`src/rtl/instr_encoder.sv`:
```
// RV32I instruction encoder (R-ALU, I-ALU, LOAD, STORE, BRANCH) with a small output FIFO and word-address counter.
// Optional macro ILLEGAL_CHECK_EN: consume illegal kinds, drop them and raise sticky err_illegal.
module instr_encoder #(
    parameter int ADDR_W     = 8,
    parameter int FIFO_DEPTH = 2
) (
    input  logic              clk,
    input  logic              rst_n,
    input  logic              addr_clr,
    input  logic              in_valid,
    output logic              in_ready,
    input  logic [2:0]        in_kind,
    input  logic [2:0]        in_funct3,
    input  logic [6:0]        in_funct7,
    input  logic [4:0]        in_rd,
    input  logic [4:0]        in_rs1,
    input  logic [4:0]        in_rs2,
    input  logic [11:0]       in_imm,
    output logic              out_valid,
    input  logic              out_ready,
    output logic [31:0]       out_instr,
    output logic [ADDR_W-1:0] out_addr,
    output logic              err_illegal
);

    localparam int CNT_W = $clog2(FIFO_DEPTH + 1);
    typedef logic [CNT_W-1:0] cnt_t;
    localparam cnt_t CNT_ZERO  = cnt_t'(0);
    localparam cnt_t CNT_ONE   = cnt_t'(1);
    localparam cnt_t CNT_DEPTH = cnt_t'(FIFO_DEPTH);

    // Field packing for each supported class; anything else becomes the canonical NOP.
    function automatic logic [31:0] encode(
        input logic [2:0]  kind,
        input logic [2:0]  f3,
        input logic [6:0]  f7,
        input logic [4:0]  rd,
        input logic [4:0]  rs1,
        input logic [4:0]  rs2,
        input logic [11:0] b
    );
        logic [31:0] w;
        case (kind)
            3'd0:    w = {f7, rs2, rs1, f3, rd, 7'b0110011};
            3'd1:    w = {b[11:0], rs1, f3, rd, 7'b0010011};
            3'd2:    w = {b[11:0], rs1, f3, rd, 7'b0000011};
            3'd3:    w = {b[11:5], rs2, rs1, f3, b[4:0], 7'b0100011};
            3'd4:    w = {b[11], b[9:4], rs2, rs1, f3, b[3:0], b[10], 7'b1100011};
            default: w = 32'h0000_0013;
        endcase
        return w;
    endfunction

    logic [31:0]       r_mem [FIFO_DEPTH];
    cnt_t              r_count;
    logic              r_out_valid;
    logic              r_in_ready;
    logic [ADDR_W-1:0] r_addr;
    logic              r_err;

    logic [31:0]       w_mem_nxt [FIFO_DEPTH];
    logic [31:0]       w_word;
    cnt_t              w_count_nxt;
    cnt_t              w_wr_idx;
    logic [ADDR_W-1:0] w_addr_nxt;
    logic              w_legal;
    logic              w_accept;
    logic              w_push;
    logic              w_pop;
    logic              w_err_nxt;

    // Handshake decode, next FIFO contents (head always in slot 0), count and address.
    always_comb begin
        w_word = encode(in_kind, in_funct3, in_funct7, in_rd, in_rs1, in_rs2, in_imm);
`ifdef ILLEGAL_CHECK_EN
        w_legal = (in_kind <= 3'd4);
`else
        w_legal = 1'b1;
`endif
        w_accept = in_valid & r_in_ready & ~addr_clr;
        w_push   = w_accept & w_legal;
        w_pop    = r_out_valid & out_ready & ~addr_clr;
        w_wr_idx = w_pop ? (r_count - CNT_ONE) : r_count;

        for (int i = 0; i < FIFO_DEPTH; i++) begin
            w_mem_nxt[i] = r_mem[i];
        end
        if (w_pop) begin
            for (int i = 0; i < FIFO_DEPTH - 1; i++) begin
                w_mem_nxt[i] = r_mem[i + 1];
            end
            w_mem_nxt[FIFO_DEPTH - 1] = 32'h0000_0000;
        end else begin
            w_mem_nxt[0] = w_mem_nxt[0];
        end
        for (int i = 0; i < FIFO_DEPTH; i++) begin
            if (w_push && (w_wr_idx == cnt_t'(i))) begin
                w_mem_nxt[i] = w_word;
            end else begin
                w_mem_nxt[i] = w_mem_nxt[i];
            end
        end

        if (addr_clr) begin
            w_count_nxt = CNT_ZERO;
            w_addr_nxt  = {ADDR_W{1'b0}};
            for (int i = 0; i < FIFO_DEPTH; i++) begin
                w_mem_nxt[i] = 32'h0000_0000;
            end
        end else begin
            if (w_push && !w_pop) begin
                w_count_nxt = r_count + CNT_ONE;
            end else if (!w_push && w_pop) begin
                w_count_nxt = r_count - CNT_ONE;
            end else begin
                w_count_nxt = r_count;
            end
            w_addr_nxt = w_pop ? (r_addr + ADDR_W'(1)) : r_addr;
        end

        // Illegal tuples only count as consumed when addr_clr is not dropping them.
        w_err_nxt = r_err | (w_accept & ~w_legal);
    end

    // State and registered outputs.
    always_ff @(posedge clk or negedge rst_n) begin
        if (!rst_n) begin
            for (int i = 0; i < FIFO_DEPTH; i++) begin
                r_mem[i] <= 32'h0000_0000;
            end
            r_count     <= CNT_ZERO;
            r_out_valid <= 1'b0;
            r_in_ready  <= 1'b1;
            r_addr      <= {ADDR_W{1'b0}};
            r_err       <= 1'b0;
        end else begin
            for (int i = 0; i < FIFO_DEPTH; i++) begin
                r_mem[i] <= w_mem_nxt[i];
            end
            r_count     <= w_count_nxt;
            r_out_valid <= (w_count_nxt != CNT_ZERO);
            r_in_ready  <= (w_count_nxt < CNT_DEPTH);
            r_addr      <= w_addr_nxt;
            r_err       <= w_err_nxt;
        end
    end

    assign out_instr = r_mem[0];
    assign out_valid = r_out_valid;
    assign in_ready  = r_in_ready;
    assign out_addr  = r_addr;
`ifdef ILLEGAL_CHECK_EN
    assign err_illegal = r_err;
`else
    assign err_illegal = 1'b0;
`endif

endmodule

```
`config.mk`:
```
export PLATFORM = ihp-sg13g2
export DESIGN_NAME = instr_encoder
export DESIGN_NICKNAME = d
export VERILOG_FILES = /design/src/rtl/instr_encoder.sv
export SDC_FILE = /design/constraint.sdc
export NUM_CORES = 1
export LEC_CHECK = 0
export BUFFER_PORTS_ARGS = -buffer_cell sg13g2_buf_2
export CORE_UTILIZATION = 58
export CTS_BUF_LIST = sg13g2_buf_4 sg13g2_buf_8
export CTS_CLUSTER_DIAMETER = 60
export DETAILED_ROUTE_END_ITERATION = 10
export GPL_TIMING_DRIVEN = 0
export PLACE_DENSITY = 0.83
export SLEW_MARGIN = 5
export SYNTH_ARGS = -nofsm -noshare
export SYNTH_HDL_FRONTEND = slang
export SYNTH_SLANG_ARGS = --single-unit
```
`constraint.sdc`:
```
create_clock -name clk -period 1.6 [get_ports clk]
set_clock_uncertainty 0.1 [all_clocks]
set_input_delay 0.48 -clock clk [delete_from_list [all_inputs] [get_ports clk]]
set_output_delay 0.48 -clock clk [all_outputs]
set_load 0.03 [all_outputs]
```
# Word level (Yosys, flattened, before mapping)
# Cells that the tools add are included.
[word_totals]
latch_bits = 0
mem_bits_rw = 0
mem_bits_ro = 0
output_inout_bits = 43
n_memories = 0
inputBits = 45
regBits = 76
word_cells = 44
[op_classes]
n_lt_le_gt_ge = 1
div_mod_pow = 0
add_sub_neg = 3
eq_ne = 5
muxes = 12
bitwise_logic = 5
n_reduce_logical = 12
mul = 0
n_shift = 0
[op_table]
columns = ["operator", "n"]
rows = [
  ["32-bit one-hot mux with 5 select lines", 1],
  ["32-bit 2-to-1 mux", 4],
  ["64-bit 2-to-1 mux", 1],
  ["8-bit 2-to-1 mux", 2],
  ["8-bit by 1-bit adder with 8-bit output (second input constant)", 1],
  ["2-bit 2-to-1 mux", 4],
  ["3-bit by 2-bit equality test with 1-bit output (second input constant)", 2],
  ["3-bit nonzero test", 2],
  ["1-bit AND", 4],
  ["1-bit logical AND", 4],
  ["2-bit nonzero test", 2],
  ["3-bit by 1-bit equality test with 1-bit output (second input constant)", 1],
  ["3-bit equality test (second input constant)", 1],
  ["3-bit zero test", 1],
  ["2-bit by 1-bit adder with 2-bit output (second input constant)", 1],
  ["2-bit by 1-bit equality test with 1-bit output (second input constant)", 1],
  ["1-bit zero test", 2],
  ["2-bit zero test", 1],
  ["2-bit < comparator (second input constant)", 1],
  ["2-bit by 1-bit subtractor with 2-bit output (second input constant)", 1],
  ["1-bit NOT", 1],
]

# Logic depth before layout (Yosys ltp)
# Gate-level depths: netlist (run 1).
[depth]
word_depth = 8
depth_mapped = 7
depth_no_buf = 4

# Worst setup path before layout (run 1)
# Ideal clock, no wire load.
[synth_timing]
kind = "input -> register"
start = "in addr_clr"
end = "reg r_mem, in the netlist out_instr[10]"
path_slack_ns = 0.226
t_required_ns = 1.371
setup_time_ns = 0.129
arrival_ns = 1.145
n_path_buf = 2
stages = 5
cell_sequence = "buf_2 > nor3_2 > buf_8 > and4_1 > nor3_2"
[synth_between]
elab_chain_len = 7
word_cells_on_any_way = 9
classes_between = "mux (3); bitwise (3); reduce/logical (3)"
[synth_lines]
columns = ["item", "line", "source"]
rows = [
  ["start, declared", "9", "input logic addr_clr,"],
  ["1-bit NOT", "80, 82", ""],
  ["1-bit AND", "82", "w_pop = r_out_valid & out_ready & ~addr_clr;"],
  ["2-bit 2-to-1 mux", "83", "w_wr_idx = w_pop ? (r_count - CNT_ONE) : r_count;"],
  ["2-bit zero test", "97", "if (w_push && (w_wr_idx == cnt_t'(i))) begin"],
  ["1-bit logical AND", "97", ""],
  ["32-bit 2-to-1 mux", "97", ""],
  ["64-bit 2-to-1 mux", "104", "if (addr_clr) begin"],
  ["end signal, assigned by index", "138", "r_mem[i] <= w_mem_nxt[i];"],
  ["end, declared", "54", "logic [31:0] r_mem [FIFO_DEPTH];"],
]
# Several ways; a longest one is shown, not always the timed one.
# A chain may end at the register's enable or synchronous reset.

# Final worst setup path (run 1)
[layout_timing]
start = "reg r_count[0]"
end = "reg r_mem[24] (netlist bit)"
[layout_between]
elab_chain_len = 6
word_cells_on_any_way = 7
classes_between = "add/sub (1); eq/ne (1); mux (3); reduce/logical (2)"
[layout_lines]
columns = ["item", "line", "source"]
rows = [
  ["start, declared", "55", "cnt_t r_count;"],
  ["start signal, assigned", "140", "r_count <= w_count_nxt;"],
  ["2-bit by 1-bit subtractor with 2-bit output", "83", ""],
  ["2-bit 2-to-1 mux (*)", "83", ""],
  ["2-bit by 1-bit equality test with 1-bit output (*)", "97", ""],
  ["1-bit logical AND (*)", "97", ""],
  ["32-bit 2-to-1 mux", "97", ""],
  ["64-bit 2-to-1 mux", "104", ""],
]
# Mark *: on every way between the ends. The rest lies on a longest branch, timed or not.

==> tab_implementation.tex, run 1 <==
\begin{tabular}{lr}
\hline
Metric & Value \\
\hline
\multicolumn{2}{l}{\textbf{Run status}} \\
\quad Status & finished, violations left \\
\quad Violations in the final reports & max-fanout violations \\
\multicolumn{2}{l}{\textbf{Clock network}} \\
\quad Count of H-tree levels built during CTS & 4 \\
\quad Clock insertion delay at the later pin of the skew report & 340 ps \\
\quad TritonCTS Buffers & 17 \\
\quad Number of clock sinks seen by CTS & 70 \\
\quad Maximum buffer depth of the clock tree & 2 \\
\quad Worst-path clk slew & 30 ps \\
\quad Clock tree from TritonCTS & done \\
\quad Root Buffer & sg13g2\_buf\_4 \\
\multicolumn{2}{l}{\textbf{Synth}} \\
\quad Most common cell in the synthesized netlist & sg13g2\_dfrbpq\_1 \\
\quad Leading post-synthesis cells by cell area & sg13g2\_dfrbpq\_1 44\%, sg13g2\_and2\_1 6.6\%, sg13g2\_o21ai\_1 5.0\%, sg13g2\_mux2\_1 4.9\%, sg13g2\_buf\_1 4.2\% \\
\quad Synth Flop Type & sg13g2\_dfrbpq\_1 \\
\quad Most frequent cells after synthesis & 70 x sg13g2\_dfrbpq\_1, 56 x sg13g2\_and2\_1, 45 x sg13g2\_buf\_1, 45 x sg13g2\_nand2\_1, 43 x sg13g2\_o21ai\_1 \\
\quad Post-synthesis cell type count & 32 \\
\quad Cell taking the most area after synthesis & sg13g2\_dfrbpq\_1 \\
\quad Number of synthesized register bits & 70 \\
\quad Mapped cell area & a little under 8000 um2 \\
\quad Sequential element share of the synthesized area & roughly 44\% \\
\quad Area share of the leading cell type in the synthesized netlist & 44.3\% \\
\quad Syn. warnings & 1 \\
\quad Average instance area after synthesis & between 15 and 20 um2 \\
\quad Mapped Cells & 478 \\
\multicolumn{2}{l}{\textbf{Global routing}} \\
\quad Antenna violations before repair & 0 \\
\quad Total routing resource utilization after global routing & a little over a tenth \\
\quad GR Layer Usage Metal2 & between 20\% and 30\% \\
\quad Global-route wire length before repair & roughly 28 mm \\
\quad Layer carrying the most global-route usage & Metal2 \\
\quad Pin count of the biggest net entering global routing & 17 \\
\quad Via count of the first global-routing pass & 4151 \\
\quad Metal3 global-route usage & between 15 and 20\% \\
\quad Metal4 track utilization from global routing & 0\% \\
\quad Overflow left after global routing & 0 \\
\multicolumn{2}{l}{\textbf{Timing}} \\
\quad Max-slew headroom at the worst pin & $\sim$87\% \\
\quad Setup violators final & 0 \\
\quad Fin Hold WS & between 150 and 200 ps \\
\quad Fin crit share & 95.9\% \\
\quad Final number of max-transition violations & 0 \\
\quad FMAX & roughly 650 MHz \\
\quad Number of hold-slack violations in the final timing report & 0 \\
\quad Tightest Pin Transition & 322 ps \\
\quad Number of max-fanout violations in the final report & 1 \\
\quad Crit path time final & roughly 1500 ps \\
\multicolumn{2}{l}{\textbf{Worst setup path}} \\
\quad Category of the critical setup timing path & reg2reg \\
\quad Data required time of the worst path & between 1500 and 2000 ps \\
\quad Top fanout value on the critical path & 8 \\
\quad Internal reg-to-reg setup slack & $\sim$66 ps \\
\quad Arrival @ worst endpoint & about 1600 ps \\
\quad FF-to-FF path depth & 10 \\
\quad Cell-by-cell listing of the critical path & buf\_8 -> buf\_2 -> nor2b\_2 -> mux2\_1 -> nand3b\_1 -> buf\_4 -> buf\_4 -> buf\_8 -> buf\_2 -> o21ai\_1 \\
\quad Critical path capture point type & flop \\
\quad Startpoint Class & flop \\
\quad Slowest cell delay on critical path & around 190 ps \\
\quad Reg-to-reg startpoint & r\_count[0] \\
\quad Capture instance of the worst register-to-register path & r\_mem[24] \\
\quad Critical-path cell with the highest stage delay & sg13g2\_dfrbpq\_1 \\
\multicolumn{2}{l}{\textbf{Place}} \\
\quad IO buf count & 80 \\
\quad Post-detail-place hpwl & between 10 and 15 mm \\
\quad GPL Wtd Cong & about 0.56 \\
\multicolumn{2}{l}{\textbf{Floorplan}} \\
\quad Chip Width & about 150 um \\
\quad Die Y & 150 um \\
\quad TAP cells & 0 \\
\quad Starting Density & 59.2\% \\
\quad \# rows & 30 \\
\quad Die area & around 23000 um2 \\
\quad I/O Pins & $\sim$90 \\
\quad Std-Cell Core Area & approximately 13000 um2 \\
\multicolumn{2}{l}{\textbf{Routing}} \\
\quad DRC Markers & 0 \\
\quad Antenna Violating Nets Remaining & 0 \\
\quad Wirelength, routed & about 17 mm \\
\quad DR WL Metal4 & 823 um \\
\quad Total vias in the final route & around 4000 \\
\quad Via count normalized by instance count & 6.26 \\
\quad Average wire length per cell after detail routing & 27.4 um \\
\quad Wire length on Metal2 & $\sim$8.8 mm \\
\quad Number of optimization iterations in the first detailed-route pass & 5 \\
\quad Number of violations reported at the end of detailed-routing iteration 0 & between 200 and 250 \\
\quad DR WL Metal3 & around 7.8 mm \\
\multicolumn{2}{l}{\textbf{Power}} \\
\quad Power density over the cells & approximately 570 nW/um2 \\
\quad Maximum VDD drop & 14900 uV \\
\quad Leak & 0.296 uW \\
\multicolumn{2}{l}{\textbf{Min path}} \\
\quad Hold Startpoint & r\_mem[9] \\
\quad Class of the most critical hold timing path & reg2reg \\
\quad Worst min-delay path endpoint & r\_mem[9] \\
\quad Hold Path Depth & 2 \\
\multicolumn{2}{l}{\textbf{Cells and area}} \\
\quad Synth-to-Final Area Change & 20.3\% \\
\quad Net count of the finished layout & 673 \\
\quad Fraction of final layout cells with drive strength greater than 1 & between 20 and 30\% \\
\quad Antenna diode count & 0 \\
\quad Util after Layout & a little under three quarters \\
\multicolumn{2}{l}{\textbf{Flow run}} \\
\quad Total of max-cap violations & 0 \\
\hline
\end{tabular}
## per-layer routing
layer,share of wire (%),vias to the layer above
Metal1,-,1998
Metal3,45,152
Metal4,4.7,4
Metal2,51,1825
Metal5,0.052,-
## critical path, delay by kind of cell, from the launching register on
| kind | cells | cell delay, ps |
|---|---|---|
| compound gates | 1 | 110 |
| flops | 1 | 190 |
| simple gates | 2 | 260 |
| buf+inv | 6 | 620 |
| mux | 1 | 120 |
## layout make-up
| class | count | area, um2 |
|---|---|---|
| clock buffers | 17 | 392 |
| clock inverters | 10 | 54.4 |
| plain buffers | 78 | 811 |
| multi-input cells | 320 | 3440 |
| inverters | 9 | 49.0 |
| repair buffers | 129 | 1110 |
| fillers | 623 | 3760 |
| tie cells | 3 | 21.8 |
| flip-flops and latches | 70 | 3430 |
## sequential cells by signal (all words and copies together), names as in the netlist
name,cells
out_instr,29
out_valid,1
r_mem,29
out_addr,8
in_ready,1
r_count,2
## how the worst max path moves through the flow
stage                     startpoint            end
after detailed placement  in_kind[0]   out_instr[9]
after global placement         rst_n    out_addr[5]
after CTS                 r_count[0]      r_mem[24]
after global routing      r_count[0]      r_mem[20]
after floorplan             addr_clr  out_instr[10]
final                     r_count[0]      r_mem[24]
## metrics by stage
stage | std cells | setup TNS [ps] | area, um2 | total power [uW] | setup slack (ps)
global placement | 560 | -5420 | 8480 | 3870 | -91.8
global route | 636 | -27.1 | 9310 | 5470 | -11.4
detailed placement | 608 | -15740 | 8820 | 3980 | -379
floorplan | 480 | 0 | 7750 | 3530 | 226
CTS | 636 | 0 | 9290 | 5260 | 43.0
finish | 636 | 0 | 9310 | 5260 | 66.0
## cells in the final DEF (no fill, tap or decap), drive strengths merged
cell and n:
nand2 46, a221oi 22, tielo 3, and2 56, nand3 3, xor2 6
and3 3, nor2b 5, nand3b 5, o21ai 43, and4 11, nand2b 3
nand4 11, a21oi 12, xnor2 6, buf 224, a22oi 10, nor2 20
nor4 7, inv 19, mux2 21, nor3 30, dfrbpq 70
## kinds of logic (layout without fill, tap and decap cells)
family / after synthesis / in the layout / synth area share [%]
buffers and inverters: 87 / 243 / 11.1
muxes: 21 / 21 / 4.93
AOI/OAI and AO/OA: 87 / 87 / 12.0
DFF: 70 / 70 / 44.3
xor gates and xnor gates: 12 / 12 / 2.25
other: 1 / 3 / 0.0938
and+or+nand+nor: 200 / 200 / 25.3
## what timing repair did
| item | CTS | global route |
|---|---|---|
| hold buffers | 0 | 0 |
| setup buffers | 1 | 0 |
| pin swaps | 1 | 0 |
| resized for setup | 7 | 4 |
| setup endpoints to repair | 29 | 18 |
## power by group
part,internal [uW],switching [uW]
Sequential,2610,69.0
Clock,773,505
Combinational,554,752
Total,3940,1330
Power figures use the tool's default switching activity.
==> inputs of run 2 (changes only) <==
--- a/config.mk
+++ b/config.mk
@@ -12,6 +12,7 @@
 export DETAILED_ROUTE_END_ITERATION = 10
 export GPL_TIMING_DRIVEN = 0
 export PLACE_DENSITY = 0.83
+export REMOVE_ABC_BUFFERS = 1
 export SLEW_MARGIN = 5
 export SYNTH_ARGS = -nofsm -noshare
 export SYNTH_HDL_FRONTEND = slang
==> run 2 against run 1 <==
  * The flow still finishes with violations (max-fanout violations)
  * Maximum frequency shrank 1.2%
  * Global-route usage shrank 0.25 points
  * Total power shrank 2.8%
  * Die area is the same
  * Utilization shrank 4.1 points
  * Combinational power shrank 11%
  * Critical path depth shrank 2
  * Sequential share of layout area grew 2.3 points
  * Sequential cell count is the same
  * Critical path type is now in2reg
  * Largest power group unchanged
==> tab_implementation.tex, run 2 (synthesis gave the netlist of run 1 again) <==
\begin{tabular}{lr}
\hline
Metric & Value \\
\hline
\multicolumn{2}{l}{\textbf{Power}} \\
\quad Sequential Power Share & between 50\% and 60\% \\
\quad Switching share of power & 25.2\% \\
\quad Total net switching power & approximately 1300 uW \\
\quad Total Power Consumption & between 5000 and 6000 uW \\
\quad Power density over the cells & about 580 nW/um2 \\
\quad Relative contribution of combinational cells to total power & between 20 and 25\% \\
\quad Cell-internal power & 3830 uW \\
\quad Leak & 0.319 uW \\
\quad Fraction of power consumed by the clock network & 24.9\% \\
\quad Maximum VDD drop & 10900 uV \\
\multicolumn{2}{l}{\textbf{Timing}} \\
\quad Fin crit share & a little over nine tenths \\
\quad Number of hold-slack violations in the final timing report & 0 \\
\quad Number of max-fanout violations in the final report & 1 \\
\quad Max-slew headroom at the worst pin & around 86\% \\
\quad Tightest Pin Transition & $\sim$340 ps \\
\quad Setup violators final & 0 \\
\quad Total Negative Setup Slacks & 0 ps \\
\quad RSZ-0062 raised after global routing & no \\
\quad Min setup slack post-route & between 40 and 50 ps \\
\quad Crit path time final & between 1500 and 2000 ps \\
\quad Final number of max-transition violations & 0 \\
\quad FMAX & approximately 640 MHz \\
\multicolumn{2}{l}{\textbf{Clock network}} \\
\quad Clock tree from TritonCTS & done \\
\quad Number of clock sinks seen by CTS & 70 \\
\quad Worst-path clk slew & about 30 ps \\
\quad Number of hold buffers added after CTS & 0 \\
\quad Count of H-tree levels built during CTS & 4 \\
\quad Maximum buffer depth of the clock tree & 2 \\
\quad Clock insertion delay at the later pin of the skew report & about 330 ps \\
\quad Root Buffer & sg13g2\_buf\_4 \\
\quad TritonCTS Buffers & 17 \\
\multicolumn{2}{l}{\textbf{Worst setup path}} \\
\quad Top fanout value on the critical path & 8 \\
\quad Startpoint Class & input port \\
\quad Category of the critical setup timing path & in2reg \\
\quad FF-to-FF path depth & 8 \\
\quad Cell-by-cell listing of the critical path & buf\_2 -> buf\_4 -> buf\_2 -> nand3b\_1 -> buf\_1 -> buf\_2 -> nor4\_1 -> nor3\_1 \\
\quad Slowest cell delay on critical path & approximately 230 ps \\
\quad Gate family responsible for the most delay along the worst path & buffers and inverters \\
\quad Internal reg-to-reg setup slack & around 100 ps \\
\quad Critical-path cell with the highest stage delay & sg13g2\_buf\_1 \\
\quad Most prevalent standard cell on the critical path & sg13g2\_buf\_2 \\
\quad Critical path capture point type & flop \\
\quad Data required time of the worst path & roughly 1700 ps \\
\quad Reg-to-reg startpoint & out\_valid \\
\quad Capture instance of the worst register-to-register path & out\_instr[14] \\
\quad Arrival @ worst endpoint & 1660 ps \\
\quad Buf/Inv on CP & 5 \\
\multicolumn{2}{l}{\textbf{Global routing}} \\
\quad Total routing resource utilization after global routing & roughly a tenth \\
\quad Antenna violations before repair & 0 \\
\quad Pin count of the biggest net entering global routing & 17 \\
\quad Overflow left after global routing & 0 \\
\quad Via count of the first global-routing pass & 3917 \\
\quad Global-route wire length before repair & 26.6 mm \\
\multicolumn{2}{l}{\textbf{Floorplan}} \\
\quad Std-Cell Core Area & 13100 um2 \\
\quad \# rows & 30 \\
\quad Die area & around 23000 um2 \\
\quad Chip Width & 150 um \\
\quad TAP cells & 0 \\
\quad I/O Pins & around 90 \\
\quad Die Y & $\sim$150 um \\
\quad Starting Density & roughly 59\% \\
\multicolumn{2}{l}{\textbf{Cells and area}} \\
\quad Synth-to-Final Area Change & 13.4\% \\
\quad Number of fillers in the final layout & about 650 \\
\quad Net count of the finished layout & 622 \\
\quad Leading cell types in the layout, fill and taps excluded & 98 x sg13g2\_buf\_2, 70 x sg13g2\_dfrbpq\_1, 56 x sg13g2\_and2\_1 \\
\quad Leading cell type in the layout, fill and taps excluded & sg13g2\_buf\_2 \\
\quad Fraction of final layout cells with drive strength greater than 1 & around a quarter \\
\quad Antenna diode count & 0 \\
\multicolumn{2}{l}{\textbf{Routing}} \\
\quad Wirelength, routed & around 17 mm \\
\quad Antenna Violating Nets Remaining & 0 \\
\quad Total vias in the final route & 3890 \\
\quad DRC Markers & 0 \\
\quad Average wire length per cell after detail routing & roughly 29 um \\
\quad Number of violations reported at the end of detailed-routing iteration 0 & $\sim$350 \\
\quad Via count normalized by instance count & around 6.6 \\
\quad Number of optimization iterations in the first detailed-route pass & 4 \\
\multicolumn{2}{l}{\textbf{Place}} \\
\quad GPL Wtd Cong & 0.549 \\
\quad Post-placement setup slack & -770 ps \\
\quad IO buf count & 84 \\
\quad Post-detail-place hpwl & approximately 13 mm \\
\multicolumn{2}{l}{\textbf{Min path}} \\
\quad Worst min-delay path endpoint & r\_mem[30] \\
\quad Hold Path Depth & 2 \\
\quad Hold Startpoint & r\_mem[30] \\
\quad Class of the most critical hold timing path & reg2reg \\
\multicolumn{2}{l}{\textbf{Run status}} \\
\quad Status & finished, violations left \\
\quad Violations in the final reports & max-fanout violations \\
\multicolumn{2}{l}{\textbf{Flow run}} \\
\quad Total of max-cap violations & 0 \\
\hline
\end{tabular}
==> run 2: worst max path at each step <==
stage	start	end	slack, ps	cells after the start
floorplan	out_ready	out_instr[10]	-630	4
global placement	out_ready	out_instr[21]	-1690	5
detailed placement	addr_clr	out_instr[14]	-770	11
CTS	out_valid	out_instr[31]	20	8
global route	addr_clr	out_instr[31]	0.05	8
finish	addr_clr	out_instr[31]	50	8
==> run 2: worst reg2reg max path, stage by stage (launching register included) <==
cell and delay (ps):
sg13g2_dfrbpq_1 210, sg13g2_nand2_2 40, sg13g2_buf_1 160, sg13g2_buf_2 180, sg13g2_xnor2_1 140, sg13g2_buf_4 170, sg13g2_buf_2 170, sg13g2_o21ai_1 110
sg13g2_a21oi_1 90
==> run 2: power groups by stage <==
stage	clock, uW	sequential (uW)	combinational [uW]
after CTS	1290	2680	1130
final	1270	2680	1160
after floorplan	0	2800	500
after global placement	0	2710	957
after global routing	1360	2690	1260
after detailed placement	0	2700	1090
==> run 2: what timing repair did <==
action                                  CTS  global route
resized for setup                        22            10
pin swaps                                 0             1
endpoints found under the setup margin   58            22
setup buffers                             3             0
==> run 2: stage by stage <==
step           utilization, %  hold slack, ps  area [um2]  cells
2_1_floorplan               -             162        6940    402
5_1_grt                  67.1             197        8770    585
4_1_cts                  66.8             186        8730    585
6_report                 67.1             183        8770    585
3_3_place_gp             58.9             170        7700    486
3_5_place_dp             62.8             176        8210    556
==> run 2: layer usage <==
layer   wire [um]  global-route usage (%)  up-vias  share of wire (%)
Metal1          -                       -     1904                  -
Metal2       8570                    26.7     1812                 50
Metal3       7480                    16.1      172                 44
Metal4        984                   0.469        2                5.8
Metal5          3                       0        -              0.018
==> run 2: final cells by class <==
type                       instances  area, um2  share of cell area, %
multi-input combinational        320       3440                   39.2
sequential                        70       3430                   39.1
timing repair buffer             156       1380                   15.8
clock buffer                      17        392                   4.47
clock inverter                    10       54.4                  0.621
inverter                           9       49.0                  0.559
tie                                3       21.8                  0.248
==> inputs of run 3 (changes only) <==
--- a/config.mk
+++ b/config.mk
@@ -11,7 +11,7 @@
 export CTS_CLUSTER_DIAMETER = 60
 export DETAILED_ROUTE_END_ITERATION = 10
 export GPL_TIMING_DRIVEN = 0
-export PLACE_DENSITY = 0.83
+export PLACE_DENSITY = 0.86
 export REMOVE_ABC_BUFFERS = 1
 export SLEW_MARGIN = 5
 export SYNTH_ARGS = -nofsm -noshare
==> constraint.sdc (replaced) <==
create_clock -name clk -period 1.6 [get_ports clk]
set_clock_uncertainty 0.1 [all_clocks]
set_input_delay 0.24 -clock clk [delete_from_list [all_inputs] [get_ports clk]]
set_output_delay 0.24 -clock clk [all_outputs]
set_load 0.03 [all_outputs]
==> run 3 against run 2 <==
  * Critical path depth rose by 3
  * Global-route usage up 0.089 points
  * Sequential power hardly changed
  * Combinational power is essentially flat
  * Largest cell class unchanged
  * Sequential cell count is the same
  * Cell area grew 2.0%
  * The run still ends with max-fanout violations unresolved
  * Clock power about the same
  * Wire length rose by 2.1%
==> tab_implementation.tex, run 3 (synthesis gave the netlist of run 1 again) <==
\begin{tabular}{lr}
\hline
Metric & Value \\
\hline
\multicolumn{2}{l}{\textbf{Run status}} \\
\quad Status & finished, violations left \\
\quad Violations in the final reports & max-fanout violations \\
\multicolumn{2}{l}{\textbf{Floorplan}} \\
\quad Die Y & 150 um \\
\quad Chip Width & roughly 150 um \\
\quad I/O Pins & 88 \\
\quad Std-Cell Core Area & around 13000 um2 \\
\quad Die area & around 23000 um2 \\
\quad Starting Density & 59.2\% \\
\quad \# rows & 30 \\
\quad TAP cells & 0 \\
\multicolumn{2}{l}{\textbf{Routing}} \\
\quad Uppermost signal routing layer after detailed routing & Metal5 \\
\quad Number of optimization iterations in the first detailed-route pass & 4 \\
\quad Number of violations reported at the end of detailed-routing iteration 0 & 326 \\
\quad Average wire length per cell after detail routing & roughly 29 um \\
\quad Wirelength, routed & roughly 17 mm \\
\quad DRC Markers & 0 \\
\quad Total vias in the final route & just under 4000 \\
\quad Antenna Violating Nets Remaining & 0 \\
\quad DR WL Metal4 & 958 um \\
\quad Via count normalized by instance count & between 6 and 7 \\
\quad Wire length on Metal2 & between 8 and 9 mm \\
\quad DR WL Metal3 & 7.75 mm \\
\multicolumn{2}{l}{\textbf{Timing}} \\
\quad Number of max-fanout violations in the final report & 1 \\
\quad Crit path time final & 1540 ps \\
\quad Fin crit share & approximately 96\% \\
\quad Number of hold-slack violations in the final timing report & 0 \\
\quad FMAX & 650 MHz \\
\quad Setup violators final & 0 \\
\quad Final number of max-transition violations & 0 \\
\quad Min setup slack post-route & 61.3 ps \\
\quad Max-slew headroom at the worst pin & between 80\% and 90\% \\
\quad Tightest Pin Transition & $\sim$300 ps \\
\multicolumn{2}{l}{\textbf{Cells and area}} \\
\quad Leading cell type in the layout, fill and taps excluded & sg13g2\_buf\_2 \\
\quad Sequential cell area & roughly 3400 um2 \\
\quad Leading cell types in the layout, fill and taps excluded & 98 x sg13g2\_buf\_2, 70 x sg13g2\_dfrbpq\_1, 58 x sg13g2\_buf\_1 \\
\quad Synth-to-Final Area Change & 15.6\% \\
\quad Fraction of final layout cells with drive strength greater than 1 & between 20\% and 30\% \\
\quad Antenna diode count & 0 \\
\quad Net count of the finished layout & 638 \\
\quad Area of the multi-input gates & between 3000 and 4000 um2 \\
\quad Util after Layout & about 68\% \\
\quad Number of fillers in the final layout & roughly 670 \\
\multicolumn{2}{l}{\textbf{Flow run}} \\
\quad Total of max-cap violations & 0 \\
\multicolumn{2}{l}{\textbf{Power}} \\
\quad Leak & roughly 0.31 uW \\
\quad Power density over the cells & roughly 570 nW/um2 \\
\quad Maximum VDD drop & approximately 17000 uV \\
\multicolumn{2}{l}{\textbf{Clock network}} \\
\quad Count of H-tree levels built during CTS & 4 \\
\quad Number of clock sinks seen by CTS & 70 \\
\quad Worst-path clk slew & 40 ps \\
\quad Maximum buffer depth of the clock tree & 2 \\
\quad Clock insertion delay at the later pin of the skew report & between 300 and 400 ps \\
\quad TritonCTS Buffers & 17 \\
\quad Root Buffer & sg13g2\_buf\_4 \\
\quad Clock tree from TritonCTS & done \\
\multicolumn{2}{l}{\textbf{Worst setup path}} \\
\quad Category of the critical setup timing path & reg2reg \\
\quad Data required time of the worst path & roughly 1700 ps \\
\quad Arrival @ worst endpoint & $\sim$1600 ps \\
\quad Startpoint Class & flop \\
\quad Top fanout value on the critical path & 8 \\
\quad Critical path capture point type & flop \\
\multicolumn{2}{l}{\textbf{Global routing}} \\
\quad Antenna violations before repair & 0 \\
\quad Overflow left after global routing & 0 \\
\quad Pin count of the biggest net entering global routing & 17 \\
\quad Via count of the first global-routing pass & just under 4000 \\
\quad Total routing resource utilization after global routing & 10.6\% \\
\quad Global-route wire length before repair & 26.7 mm \\
\multicolumn{2}{l}{\textbf{Min path}} \\
\quad Class of the most critical hold timing path & in2reg \\
\multicolumn{2}{l}{\textbf{Place}} \\
\quad IO buf count & 84 \\
\quad GPL Wtd Cong & approximately 0.55 \\
\quad Post-detail-place hpwl & roughly 13 mm \\
\quad Post-placement setup slack & -553 ps \\
\hline
\end{tabular}
run 3: cell count changes in the layout (fill, tap and decap cells not counted):
| cell | change |
|---|---|
| sg13g2_and2_2 | +1 |
| sg13g2_buf_8 | -1 |
| sg13g2_buf_1 | +9 |
| sg13g2_buf_4 | -1 |
| sg13g2_dlygate4sd3_1 | +9 |
| sg13g2_and2_1 | -1 |
run 3: final timing paths:
path                       startpoint       endpoint  slack (ps)  cells past startpoint
max                         out_valid      r_mem[21]          60                     11
min                          in_valid     r_count[0]          70                      4
max reg2reg                 out_valid      r_mem[21]          60                     11
min reg2reg                  r_mem[8]       r_mem[8]         180                      2
max in group asynchronous       rst_n  out_instr[27]         580                      4
min in group asynchronous       rst_n     r_count[1]         140                      2
run 3: per-stage QoR:
step	power [uW]	std cells	TNS [ps]	instance area, um2	hold WS (ps)
3_3_place_gp	3660	486	-69770	7700	170
4_1_cts	5110	599	0	8910	58.2
5_1_grt	5320	601	-47.5	8940	65.3
2_1_floorplan	3300	402	-20870	6940	162
6_report	5130	601	0	8940	73.6
3_5_place_dp	3780	555	-23900	8200	175
run 3: power breakdown:
group          switching, uW  total, uW  internal (uW)
sequential              68.0       2680           2610
clock                    510       1280            772
combinational            720       1170            451
run 3: layout make-up:
class	count	share of cell area, %
clock buffers	17	4.38
clock inverters	10	0.609
inverters	9	0.548
multi-input cells	320	38.5
flip-flops and latches	70	38.3
tie cells	3	0.243
repair buffers	172	17.4
run 3: what timing repair did:
action | in CTS | in global routing
pin swaps | 2 | 0
setup buffers | 9 | 2
endpoints found under the hold margin | 17 | 0
hold buffers | 9 | 0
resized for setup | 19 | 4
cloned | 0 | 0
setup endpoints to repair | 59 | 49
run 3: layer usage:
metal   global-route usage (%)  vias to the layer above
Metal2                    27.4                     1842
Metal5                       0                        -
Metal3                    16.2                      154
Metal4                   0.143                        5
Metal1                       -                     1934
run 3: critical path, stage by stage (launching register included):
cell	delay, ps
sg13g2_dfrbpq_1	240
sg13g2_and2_2	140
sg13g2_buf_4	120
sg13g2_buf_4	130
sg13g2_mux2_1	110
sg13g2_nand3b_1	110
sg13g2_buf_4	110
sg13g2_buf_1	70
sg13g2_buf_1	60
sg13g2_buf_1	70
sg13g2_buf_1	80
sg13g2_o21ai_1	80
